**src/rtl/csr_trap_pkg.sv**
```systemverilog
// csr_trap_pkg: CSR addresses, trap cause codes and sequencer state encoding.
package csr_trap_pkg;
   localparam logic [11:0] CSR_MEPC   = 12'h341;
   localparam logic [11:0] CSR_MCAUSE = 12'h342;
   localparam logic [11:0] CSR_MTVAL  = 12'h343;
   localparam logic [3:0] CAUSE_INST_MISALIGNED  = 4'd0;
   localparam logic [3:0] CAUSE_ILLEGAL          = 4'd2;
   localparam logic [3:0] CAUSE_LOAD_MISALIGNED  = 4'd4;
   localparam logic [3:0] CAUSE_STORE_MISALIGNED = 4'd6;
   typedef enum logic [2:0] {
      ST_IDLE,
      ST_W_MEPC,
      ST_W_MCAUSE,
      ST_W_MTVAL,
      ST_T_REDIRECT,
      ST_R_MEPC,
      ST_RET_WAIT,
      ST_RET_REDIRECT
   } state_t;
endpackage

```
**src/rtl/trap_cause_encoder.sv**
```systemverilog
// trap_cause_encoder: trap request priority and mcause selection.
module trap_cause_encoder
   import csr_trap_pkg::*;
(
   input  logic       i_illinst,
   input  logic       i_misaligned,
   input  logic [1:0] i_kind,
   output logic       o_trap,
   output logic [3:0] o_cause
);
   assign o_trap  = i_illinst | i_misaligned;
   assign o_cause = i_illinst      ? CAUSE_ILLEGAL :
                    i_kind == 2'd0 ? CAUSE_INST_MISALIGNED :
                    i_kind == 2'd1 ? CAUSE_LOAD_MISALIGNED : CAUSE_STORE_MISALIGNED;
endmodule

```
**src/rtl/csr_trap_sequencer.sv**
```systemverilog
// csr_trap_sequencer: writes mepc/mcause on a trap or reads mepc on mret, then redirects fetch.
// Build option TRAP_MTVAL_EN adds an mtval write to the trap sequence.
module csr_trap_sequencer
   import csr_trap_pkg::*;
#(
   parameter int                XLEN       = 32,
   parameter logic [XLEN-1:0]   MTVEC_BASE = 32'h0000_0010
)(
   input  logic            clk,
   input  logic            reset,
   input  logic            initiate_illinst,
   input  logic            initiate_misaligned,
   input  logic [1:0]      misaligned_kind,
   input  logic            mret_req,
   input  logic [XLEN-1:0] exc_pc,
   input  logic [XLEN-1:0] exc_tval,
   output logic            csr_read,
   output logic            csr_write,
   output logic [11:0]     csr_addr,
   output logic [XLEN-1:0] csr_wdata,
   input  logic [XLEN-1:0] csr_rdata,
   output logic            stall,
   output logic            flush,
   output logic            redirect_valid,
   output logic [XLEN-1:0] redirect_pc,
   output logic            double_fault
);
   state_t      r_state;
   logic [3:0]  r_cause;
   logic        w_trap;
   logic [3:0]  w_cause;
`ifdef TRAP_MTVAL_EN
   logic [XLEN-1:0] r_tval;
`else
   logic w_unused_tval;
   assign w_unused_tval = ^exc_tval;
`endif

   trap_cause_encoder u_enc (
      .i_illinst    (initiate_illinst),
      .i_misaligned (initiate_misaligned),
      .i_kind       (misaligned_kind),
      .o_trap       (w_trap),
      .o_cause      (w_cause)
   );

   assign stall = (r_state != ST_IDLE) | w_trap | mret_req;

   // CSR/redirect outputs are registered: each arm sets what the next state drives.
   always_ff @(posedge clk or posedge reset) begin
      if (reset) begin
         r_state        <= ST_IDLE;
         r_cause        <= '0;
`ifdef TRAP_MTVAL_EN
         r_tval         <= '0;
`endif
         csr_read       <= 1'b0;
         csr_write      <= 1'b0;
         csr_addr       <= '0;
         csr_wdata      <= '0;
         flush          <= 1'b0;
         redirect_valid <= 1'b0;
         redirect_pc    <= '0;
         double_fault   <= 1'b0;
      end else begin
         csr_read       <= 1'b0;
         csr_write      <= 1'b0;
         csr_addr       <= '0;
         csr_wdata      <= '0;
         flush          <= 1'b0;
         redirect_valid <= 1'b0;
         redirect_pc    <= '0;
         if (r_state != ST_IDLE && w_trap) double_fault <= 1'b1;
         case (r_state)
            ST_IDLE: begin
               if (w_trap) begin
                  r_cause   <= w_cause;
`ifdef TRAP_MTVAL_EN
                  r_tval    <= exc_tval;
`endif
                  r_state   <= ST_W_MEPC;
                  csr_write <= 1'b1;
                  csr_addr  <= CSR_MEPC;
                  csr_wdata <= {exc_pc[XLEN-1:2], 2'b00};
               end else if (mret_req) begin
                  r_state  <= ST_R_MEPC;
                  csr_read <= 1'b1;
                  csr_addr <= CSR_MEPC;
               end
            end
            ST_W_MEPC: begin
               r_state   <= ST_W_MCAUSE;
               csr_write <= 1'b1;
               csr_addr  <= CSR_MCAUSE;
               csr_wdata <= {{(XLEN-4){1'b0}}, r_cause};
            end
`ifdef TRAP_MTVAL_EN
            ST_W_MCAUSE: begin
               r_state   <= ST_W_MTVAL;
               csr_write <= 1'b1;
               csr_addr  <= CSR_MTVAL;
               csr_wdata <= r_tval;
            end
            ST_W_MTVAL: begin
`else
            ST_W_MCAUSE: begin
`endif
               r_state        <= ST_T_REDIRECT;
               redirect_valid <= 1'b1;
               redirect_pc    <= MTVEC_BASE;
               flush          <= 1'b1;
            end
            ST_R_MEPC: r_state <= ST_RET_WAIT;
            ST_RET_WAIT: begin
               r_state        <= ST_RET_REDIRECT;
               redirect_valid <= 1'b1;
               redirect_pc    <= {csr_rdata[XLEN-1:2], 2'b00};
               flush          <= 1'b1;
            end
            default: r_state <= ST_IDLE;
         endcase
      end
   end
endmodule

```
**config.mk**
```make
export PLATFORM = asap7
export DESIGN_NAME = csr_trap_sequencer
export DESIGN_NICKNAME = d
export VERILOG_FILES = /design/src/rtl/csr_trap_pkg.sv /design/src/rtl/trap_cause_encoder.sv /design/src/rtl/csr_trap_sequencer.sv
export SDC_FILE = /design/constraint.sdc
export NUM_CORES = 1
export LEC_CHECK = 0
export BUFFER_PORTS_ARGS = -buffer_cell BUFx3_ASAP7_75t_R
export CAP_MARGIN = 5
export CORE_MARGIN = 2.5
export CORE_UTILIZATION = 30
export CORNER = WC
export CTS_CLUSTER_SIZE = 20
export DETAILED_ROUTE_END_ITERATION = 8
export GPL_TIMING_DRIVEN = 0
export HOLD_SLACK_MARGIN = 12.0
export PLACE_DENSITY = 0.56
export SKIP_CTS_REPAIR_TIMING = 1
export SLEW_MARGIN = 20
export SYNTH_ARGS = -nofsm -noshare
export SYNTH_HDL_FRONTEND = slang
export SYNTH_SLANG_ARGS = --single-unit
```
**constraint.sdc**
```tcl
# times in ps, capacitances in fF
create_clock -name clk -period 480 [get_ports clk]
set_input_delay 48 -clock clk [delete_from_list [all_inputs] [get_ports clk]]
set_output_delay 48 -clock clk [all_outputs]
set_load 2 [all_outputs]
```
==> reports/summary.txt, run 1 <==
GR Util M4: 3.82%
Synth Warn #: 1
Worst-path clk slew: 34 ps
DR vias: 3380
DR DRC count: 0
Most numerous cell in the Yosys netlist: INVx1
CTS Buffer Depth: 2
Gr usage total: 4.84%
M2 Track Usage GR: 7.47%
Port bufs: 138
Final instance area: 70.2 um2
Ys flop type: DFFASRHQNx1
Share of cells above drive strength 1: 54.9%
Syn avg cell area: 0.157 um2
Fill cells: 718
Gpl congestion: 0.540
Post-synthesis sequential area ratio: 67.3%
M3 Use GR: 8.12%
Vias in the first global route: 2818
CTS Root Cell: BUFx4
Total global routing overflow: 0
Grt peak-use layer: M3
Pre-antenna DRT Iters: 4
# IOs: 185
Total Negative Setup Slacks: 0 ps
Via density: 4.82
Hold Path Class: input port to flop
Clk_skew: 5.77 ps
N_diodes: 0
Synth cell count leaders: INVx1 (76), DFFASRHQNx1 (73), AND3x1 (33)
Max Fclk: 2520 MHz
Max cap viols: 0
Post-Layout Cell Count: 701
Failing checks: negative hold slack
FFs w/ async S/R, synth: 100%
Worst-Margin Slew: 92.4 ps
Die area: 279 um2
Die Ht: 16.7 um
CP Launch Type: flop
Post-synthesis cell area: 41.1 um2
Worst Path Max Fanout: 5
Period minus WS final: 398 ps
Hold Slack: -19.2 ps
Cts bufs inserted: 9
DRT iter0 DRCs: 45
Placed cell areas: 59.8 um2
Pin count of the biggest net entering global routing: 32
Count of cell types in the netlist: 23
Final setup viols: 0
Detailed Place HPWL: 930 um
FP Rows: 42
Slew Limit Fails: 0
Starting Density: 31.1%
Design Power: 0.451 mW
RSZ-0062 raised after global routing: no
Clk Latency, worst-skew pair: 91 ps
Mapped Cells: 262
Antenna-violating nets left: 0
Avg WL per Cell: 1.67 um
Crit Path Category: flop to output port
First-pass GRT wire length: 1620 um
Status: finished with violations
Synth area leader: DFFASRHQNx1
Count of final hold-check violations: 4
Clk sink count: 73
CTS tree: built
Crit share post-route: 82.8%
WP data arrival: 350 ps
Lkg Pwr: 828 nW
Area Overhead vs Synth: 70.8%
Yosys reg bits: 73
H-tree Lvls: 3
Synth top area cells: DFFASRHQNx1 (67%), INVx1 (8.1%), AND3x1 (7.0%)
Placed cells: 567
Final nets: 715
Die W: 16.7 um
Total Wirelength: 1170 um
Synth top area share: 67.3%
Crit end category: output port
Relative slew slack: 71.1%
Maximum VDD drop: 2.35 mV
Core box area: 132 um2
CP required: 432 ps
Pwr/cell area: 6420 nW/um2
[final cells by class]
type / count / area, um2 / area share [%]
Buffer: 25 / 2.08 / 2.97
Clock buffer: 13 / 1.55 / 2.20
Clock inverter: 3 / 0.262 / 0.374
Inverter: 76 / 3.37 / 4.80
Multi-Input combinational cell: 86 / 7.93 / 11.3
Sequential cell: 73 / 27.7 / 39.4
Tap cell: 84 / 2.45 / 3.49
Tie cell: 83 / 3.63 / 5.17
Timing Repair Buffer: 258 / 21.3 / 30.3
[registers in the layout, summed over array words and instances, names as in the netlist]
name / cells
csr_read: 1
r_state: 3
r_cause: 2
csr_write: 1
csr_addr: 3
csr_wdata: 31
redirect_valid: 1
redirect_pc: 30
double_fault: 1
[final timing paths]
| path | start | to | slack (ps) | cells after the start |
|---|---|---|---|---|
| worst max-delay path | r_state[1] | stall | 82 | 3 |
| worst min-delay path | misaligned_kind[1] | r_cause[1] | -19 | 3 |
| worst max register to register | r_state[2] | redirect_pc[5] | 145 | 4 |
| worst min register to register | double_fault | double_fault | 83 | 1 |
| max in group asynchronous | reset | redirect_pc[6] | 318 | 6 |
| min in group asynchronous | reset | redirect_pc[27] | 21 | 4 |
[cell families (layout without fill, tap and decap cells)]
family / after synthesis / count (layout) / synth area share [%]
DFF: 73 / 73 / 67.3
and+or+nand+nor: 76 / 76 / 16.7
other: 2 / 83 / 0.213
buffers and inverters: 101 / 375 / 13.2
AOI/OAI and AO/OA: 10 / 10 / 2.55
[layout by cell type (no fill, tap or decap), types with 3 or more instances in the layout]
| cell | synthesis | routed |
|---|---|---|
| AND2x2 | 32 | 32 |
| AND3x1 | 33 | 33 |
| AO21x1 | 3 | 3 |
| AOI21x1 | 3 | 3 |
| BUFx2 | 17 | 136 |
| BUFx3 | 6 | 144 |
| BUFx4 | 0 | 9 |
| BUFx8 | 1 | 3 |
| DFFASRHQNx1 | 73 | 73 |
| INVx1 | 76 | 75 |
| TIEHIx1 | 1 | 73 |
| TIELOx1 | 1 | 10 |
[report_power, final]
part           internal, mW  switching [mW]  total (mW)
Combinational         0.104          0.0889       0.194
Clock                0.0482          0.0483      0.0966
Sequential            0.149          0.0115       0.160
Total                 0.301           0.149       0.451
[routing by layer]
layer	wire length (um)	vias to the layer above
M1	-	1354
M2	362	1707
M3	526	198
M4	134	121
M5	149	0
M6	0	0
M7	0	-
[metrics by stage]
step / util (%) / worst slack, ps
after floorplan: - / 97.4
after global placement: 44.7 / -21.8
after detailed placement: 45.2 / 147
after CTS: 46.6 / 84.6
after global routing: 53.1 / 70.3
final: 53.1 / 82.4
[critical path, cell delays in order (launching register included)]
cell and delay (ps):
DFFASRHQNx1 109, INVx1 32, OR5x1 79, BUFx3 37
(Power assumes the default switching activity.)
==> run 2: changes to the inputs <==
PLACE_DENSITY = 0.58   (was 0.56)
clock period = 340 ps   (was 480 ps; I/O delays follow)
==> run 2 against run 1 <==
Effect of this change:
- the flow finishes with violations (negative hold slack, negative setup slack)
- via count up 1.2%
- largest power group unchanged
- global-route usage about the same
- hold slack worse by 8.8 ps
- critical path type unchanged
- cell area increased by 0.79%
- die area is the same
- non-clock buffer count is 11 higher
- setup slack worse by 98 ps
- clock power rose by 21%
- total power up 41%
- cell count up 1.4%
- clock skew is 0.26 ps lower
- sequential cell count unchanged
==> reports/summary.txt, run 2 (synthesis gave the netlist of run 1 again) <==
CTS Buffer Depth: 2
Final nets: 726
Reg2reg start: r_state[2]
Fill cells: 701
Critical Path Start: r_state[0]
Die Ht: 16.7 um
Antenna-violating nets left: 0
Hold Slack: -28.0 ps
# IOs: 185
Area Overhead vs Synth: 72.2%
Flop-to-flop setup slack: 4 ps
Routed M2 length: 346 um
Pre-antenna DRT Iters: 3
Critical R2R Capture: csr_wdata[2]
DR WL M3: 548 um
Die W: 16.7 um
Top Registers: csr_wdata: 31 flops, redirect_pc: 30 flops
CTS tree: built
Clk_skew: 5.51 ps
Port bufs: 138
RSZ-0062 raised after global routing: yes
Slew Limit Fails: 0
Worst Path Max Fanout: 4
Worst-path clk slew: 31 ps
Most frequent cells in the layout: BUFx2 (150), BUFx3 (145), INVx1 (74), DFFASRHQNx1 (73), TIEHIx1 (73)
Worst r2r path cells: 6
Setup WS post-layout: -15.5 ps
DR vias: 3420
Clk sink count: 73
Pwr/cell area: 8950 nW/um2
Final core utilization: 53.5%
Hold_sp: misaligned_kind[1]
Commonest non-fill, non-tap cell in the layout: BUFx2
Crit end category: output port
Avg WL per Cell: 1.69 um
Period minus WS final: 355 ps
Hold path depth: 3
Relative slew slack: 69.7%
CP required: 306 ps
Multi-input gate area: 7.95 um2
Total Wirelength: 1210 um
Crit Path Category: flop to output port
Clk Latency, worst-skew pair: 90 ps
Cell chain of the critical path: INVx2 > OR5x1 > BUFx3
Hold Path Class: input port to flop
Vias in the first global route: 2871
Lkg Pwr: 835 nW
Gpl congestion: 0.520
N_diodes: 0
CP Launch Type: flop
Max cap viols: 0
Core box area: 132 um2
Maximum VDD drop: 3.47 mV
Die area: 279 um2
Via density: 4.81
Detailed Place HPWL: 937 um
CTS Root Cell: BUFx4
Max Fclk: 2810 MHz
DRT iter0 DRCs: 77
Share of cells above drive strength 1: 56.0%
Failing checks: negative hold slack, negative setup slack
WP data arrival: 321 ps
FP Rows: 42
Slowest-stage cell, CP: DFFASRHQNx1
Crit path max-delay family: flip-flops
Max stage delay on crit path: 108 ps
Worst-Margin Slew: 96.9 ps
M4 wire len: 145 um
Pin count of the biggest net entering global routing: 32
Count of final hold-check violations: 5
H-tree Lvls: 3
First-pass GRT wire length: 1620 um
Cts bufs inserted: 9
Buffers plus inverters on the worst setup path: 2
Starting Density: 31.1%
Total global routing overflow: 0
Gr usage total: 4.82%
Crit share post-route: 105%
DR DRC count: 0
Hold path endpoint: r_cause[1]
Max FFs per register: 31
FF+latch area: 27.7 um2
Final setup viols: 1
Status: finished with violations
Biggest register: csr_wdata
==> run 2: cell count changes in the layout (fill, tap and decap cells not counted), sizes merged <==
cell  before  now
INV       79   76
BUF      296  309
==> run 2: how the worst max path moves through the flow <==
| stage | slack [ps] | cells after the start | endpoint |
|---|---|---|---|
| floorplan | 39 | 5 | csr_wdata[2] |
| global placement | 11 | 4 | redirect_pc[6] |
| detailed placement | 9 | 4 | redirect_pc[31] |
| CTS | -35 | 3 | stall |
| finish | -15 | 3 | stall |
| global route | -35 | 3 | stall |
==> run 2: power by group <==
group | switching [mW] | total, mW | internal [mW] | leakage (nW)
Clock | 0.0607 | 0.117 | 0.0560 | 22.9
Combinational | 0.131 | 0.291 | 0.160 | 668
Sequential | 0.0150 | 0.225 | 0.210 | 144
==> run 2: cell type report <==
type	instances	area share, %
buffer	25	2.95
clock buffer	15	2.06
inverter	76	4.78
multi-input combinational	86	11.2
sequential	73	39.1
tap	84	3.46
tie	83	5.13
timing repair buffer	269	31.3
==> run 2: per-layer routing <==
| metal | track usage, % | part of all wire, % |
|---|---|---|
| M2 | 7.30 | 29 |
| M3 | 8.60 | 45 |
| M4 | 3.75 | 12 |
| M5 | 4.59 | 14 |
| M6 | 0 | 0 |
| M7 | 0 | 0 |
==> run 2: per-stage QoR <==
| step | std cells | power (mW) | worst slack, ps | setup TNS (ps) | area, um2 |
|---|---|---|---|---|---|
| 2_1_floorplan | 343 | 0.386 | 39.4 | 0 | 44.7 |
| 3_3_place_gp | 565 | 0.486 | 10.8 | 0 | 59.2 |
| 3_5_place_dp | 567 | 0.490 | 9.43 | 0 | 59.9 |
| 4_1_cts | 582 | 0.607 | -35.3 | -35.3 | 61.3 |
| 5_1_grt | 711 | 0.663 | -35.4 | -41.5 | 70.8 |
| 6_report | 711 | 0.633 | -15.5 | -15.5 | 70.8 |
==> run 2: worst min-delay path: stages <==
cell,delay (ps)
BUFx3,22
NOR2x1,16
AOI21x1,14
==> run 3: changes to the inputs <==
PLACE_DENSITY = 0.56   (was 0.58)
clock period = 422 ps   (was 340 ps; I/O delays follow)
==> run 3 against run 2 <==
Effect of this change:
- the run ends with negative hold slack unresolved
- critical endpoint unchanged
- sequential share of layout area is 0.35 points higher
- core utilization fell by 0.47 points
- setup slack gained 49 ps
- register-to-register slack improved by 75 ps
- clock skew rose by 0.28 ps
- routed wire length fell by 2.5%
- largest cell class unchanged
- total power shrank 18%
- count of clock-buffer cells in the layout fell by 2
==> reports/summary.txt, run 3 (synthesis gave the netlist of run 1 again) <==
Period minus WS final: 388 ps
Placed cells: 567
Clk_skew: 5.79 ps
Die W: 16.7 um
Share of cells above drive strength 1: 54.9%
Gpl congestion: 0.540
CTS tree: built
CP Launch Type: flop
First-pass GRT wire length: 1620 um
Hold Slack: -26.6 ps
DR DRC count: 0
Worst Path Max Fanout: 5
Relative slew slack: 72.1%
Crit end category: output port
Crit Path Category: flop to output port
Status: finished with violations
Max FFs per register: 31
FP Rows: 42
Final nets: 714
Fill cells: 718
DRT iter0 DRCs: 73
Antenna-violating nets left: 0
Placed cell areas: 59.8 um2
Avg WL per Cell: 1.68 um
Area Overhead vs Synth: 70.6%
H-tree Lvls: 3
Max Fclk: 2580 MHz
Biggest register: csr_wdata
Failing checks: negative hold slack
Pwr/cell area: 7440 nW/um2
FF+latch area: 27.7 um2
Maximum VDD drop: 2.83 mV
Cell chain of the critical path: INVx1 > OR5x1 > BUFx3
Crit share post-route: 92.0%
Slowest-stage cell, CP: DFFASRHQNx1
Slew Limit Fails: 0
WP data arrival: 346 ps
Final instance area: 70.1 um2
Multi-input gate area: 7.93 um2
Gr usage total: 4.84%
Via density: 4.79
Clk sink count: 73
Worst-path clk slew: 34 ps
Clk Latency, worst-skew pair: 91 ps
Pin count of the biggest net entering global routing: 32
Detailed Place HPWL: 930 um
Most frequent cells in the layout: BUFx3 (144), BUFx2 (135), INVx1 (75), DFFASRHQNx1 (73), TIEHIx1 (73)
Count of final hold-check violations: 17
Die area: 279 um2
Top Registers: csr_wdata: 31 flops, redirect_pc: 30 flops
Lkg Pwr: 843 nW
Max stage delay on crit path: 109 ps
Cts bufs inserted: 9
Die Ht: 16.7 um
Port bufs: 138
Starting Density: 31.1%
Total global routing overflow: 0
Max cap viols: 0
Pre-antenna DRT Iters: 4
Worst-Margin Slew: 89.2 ps
Vias in the first global route: 2818
Core box area: 132 um2
CTS Buffer Depth: 2
Commonest non-fill, non-tap cell in the layout: BUFx3
Final setup viols: 0
Post-Layout Cell Count: 700
Total Wirelength: 1180 um
N_diodes: 0
# IOs: 185
CP required: 380 ps
DR vias: 3354
RSZ-0062 raised after global routing: no
CTS Root Cell: BUFx4
Hold Path Class: input port to flop
Total Negative Setup Slacks: 0 ps
run 3: per-layer routing:
metal,routed length [um],up-vias,track usage [%]
M1,-,1352,-
M2,371,1691,7.47
M3,516,187,8.12
M4,129,124,3.82
M5,157,0,5.06
M6,0,0,0
M7,0,-,0
run 3: layout make-up:
| type | count | share of cell area [%] |
|---|---|---|
| clock buffers | 13 | 2.20 |
| clock inverters | 3 | 0.374 |
| flip-flops and latches | 73 | 39.5 |
| tie cells | 83 | 5.18 |
| inverters | 76 | 4.80 |
| plain buffers | 25 | 2.97 |
| well taps | 84 | 3.49 |
| repair buffers | 257 | 30.2 |
| multi-input cells | 86 | 11.3 |
run 3: stage by stage:
stage	utilization (%)	worst slack [ps]	power [mW]
floorplan	-	45.2	0.311
global placement	44.7	-74.0	0.391
detailed placement	45.2	89.3	0.394
CTS	46.6	32.4	0.504
global route	53.0	18.1	0.546
finish	53.0	33.7	0.522
run 3: worst max-delay path: cells and delay by family, from the launching register on:
family / cells / cell delay [ps]
AND/OR/NAND/NOR: 1 / 77
flip-flops: 1 / 109
buffers and inverters: 2 / 68
run 3: final timing paths:
check / startpoint / endpoint / slack [ps] / depth (start not counted)
max in group asynchronous: reset / redirect_pc[6] / 240 / 7
hold / removal: csr_rdata[3] / redirect_pc[3] / -27 / 2
setup reg to reg: r_state[2] / csr_wdata[23] / 79 / 5
setup / recovery: r_state[1] / stall / 34 / 3
hold reg to reg: double_fault / double_fault / 83 / 1
min in group asynchronous: reset / redirect_pc[18] / 43 / 5
run 3: power by group:
group	switching, mW	internal, mW	leakage [nW]	total, mW
logic	0.103	0.126	668	0.230
registers	0.0130	0.169	144	0.182
clock network	0.0552	0.0548	30.9	0.110
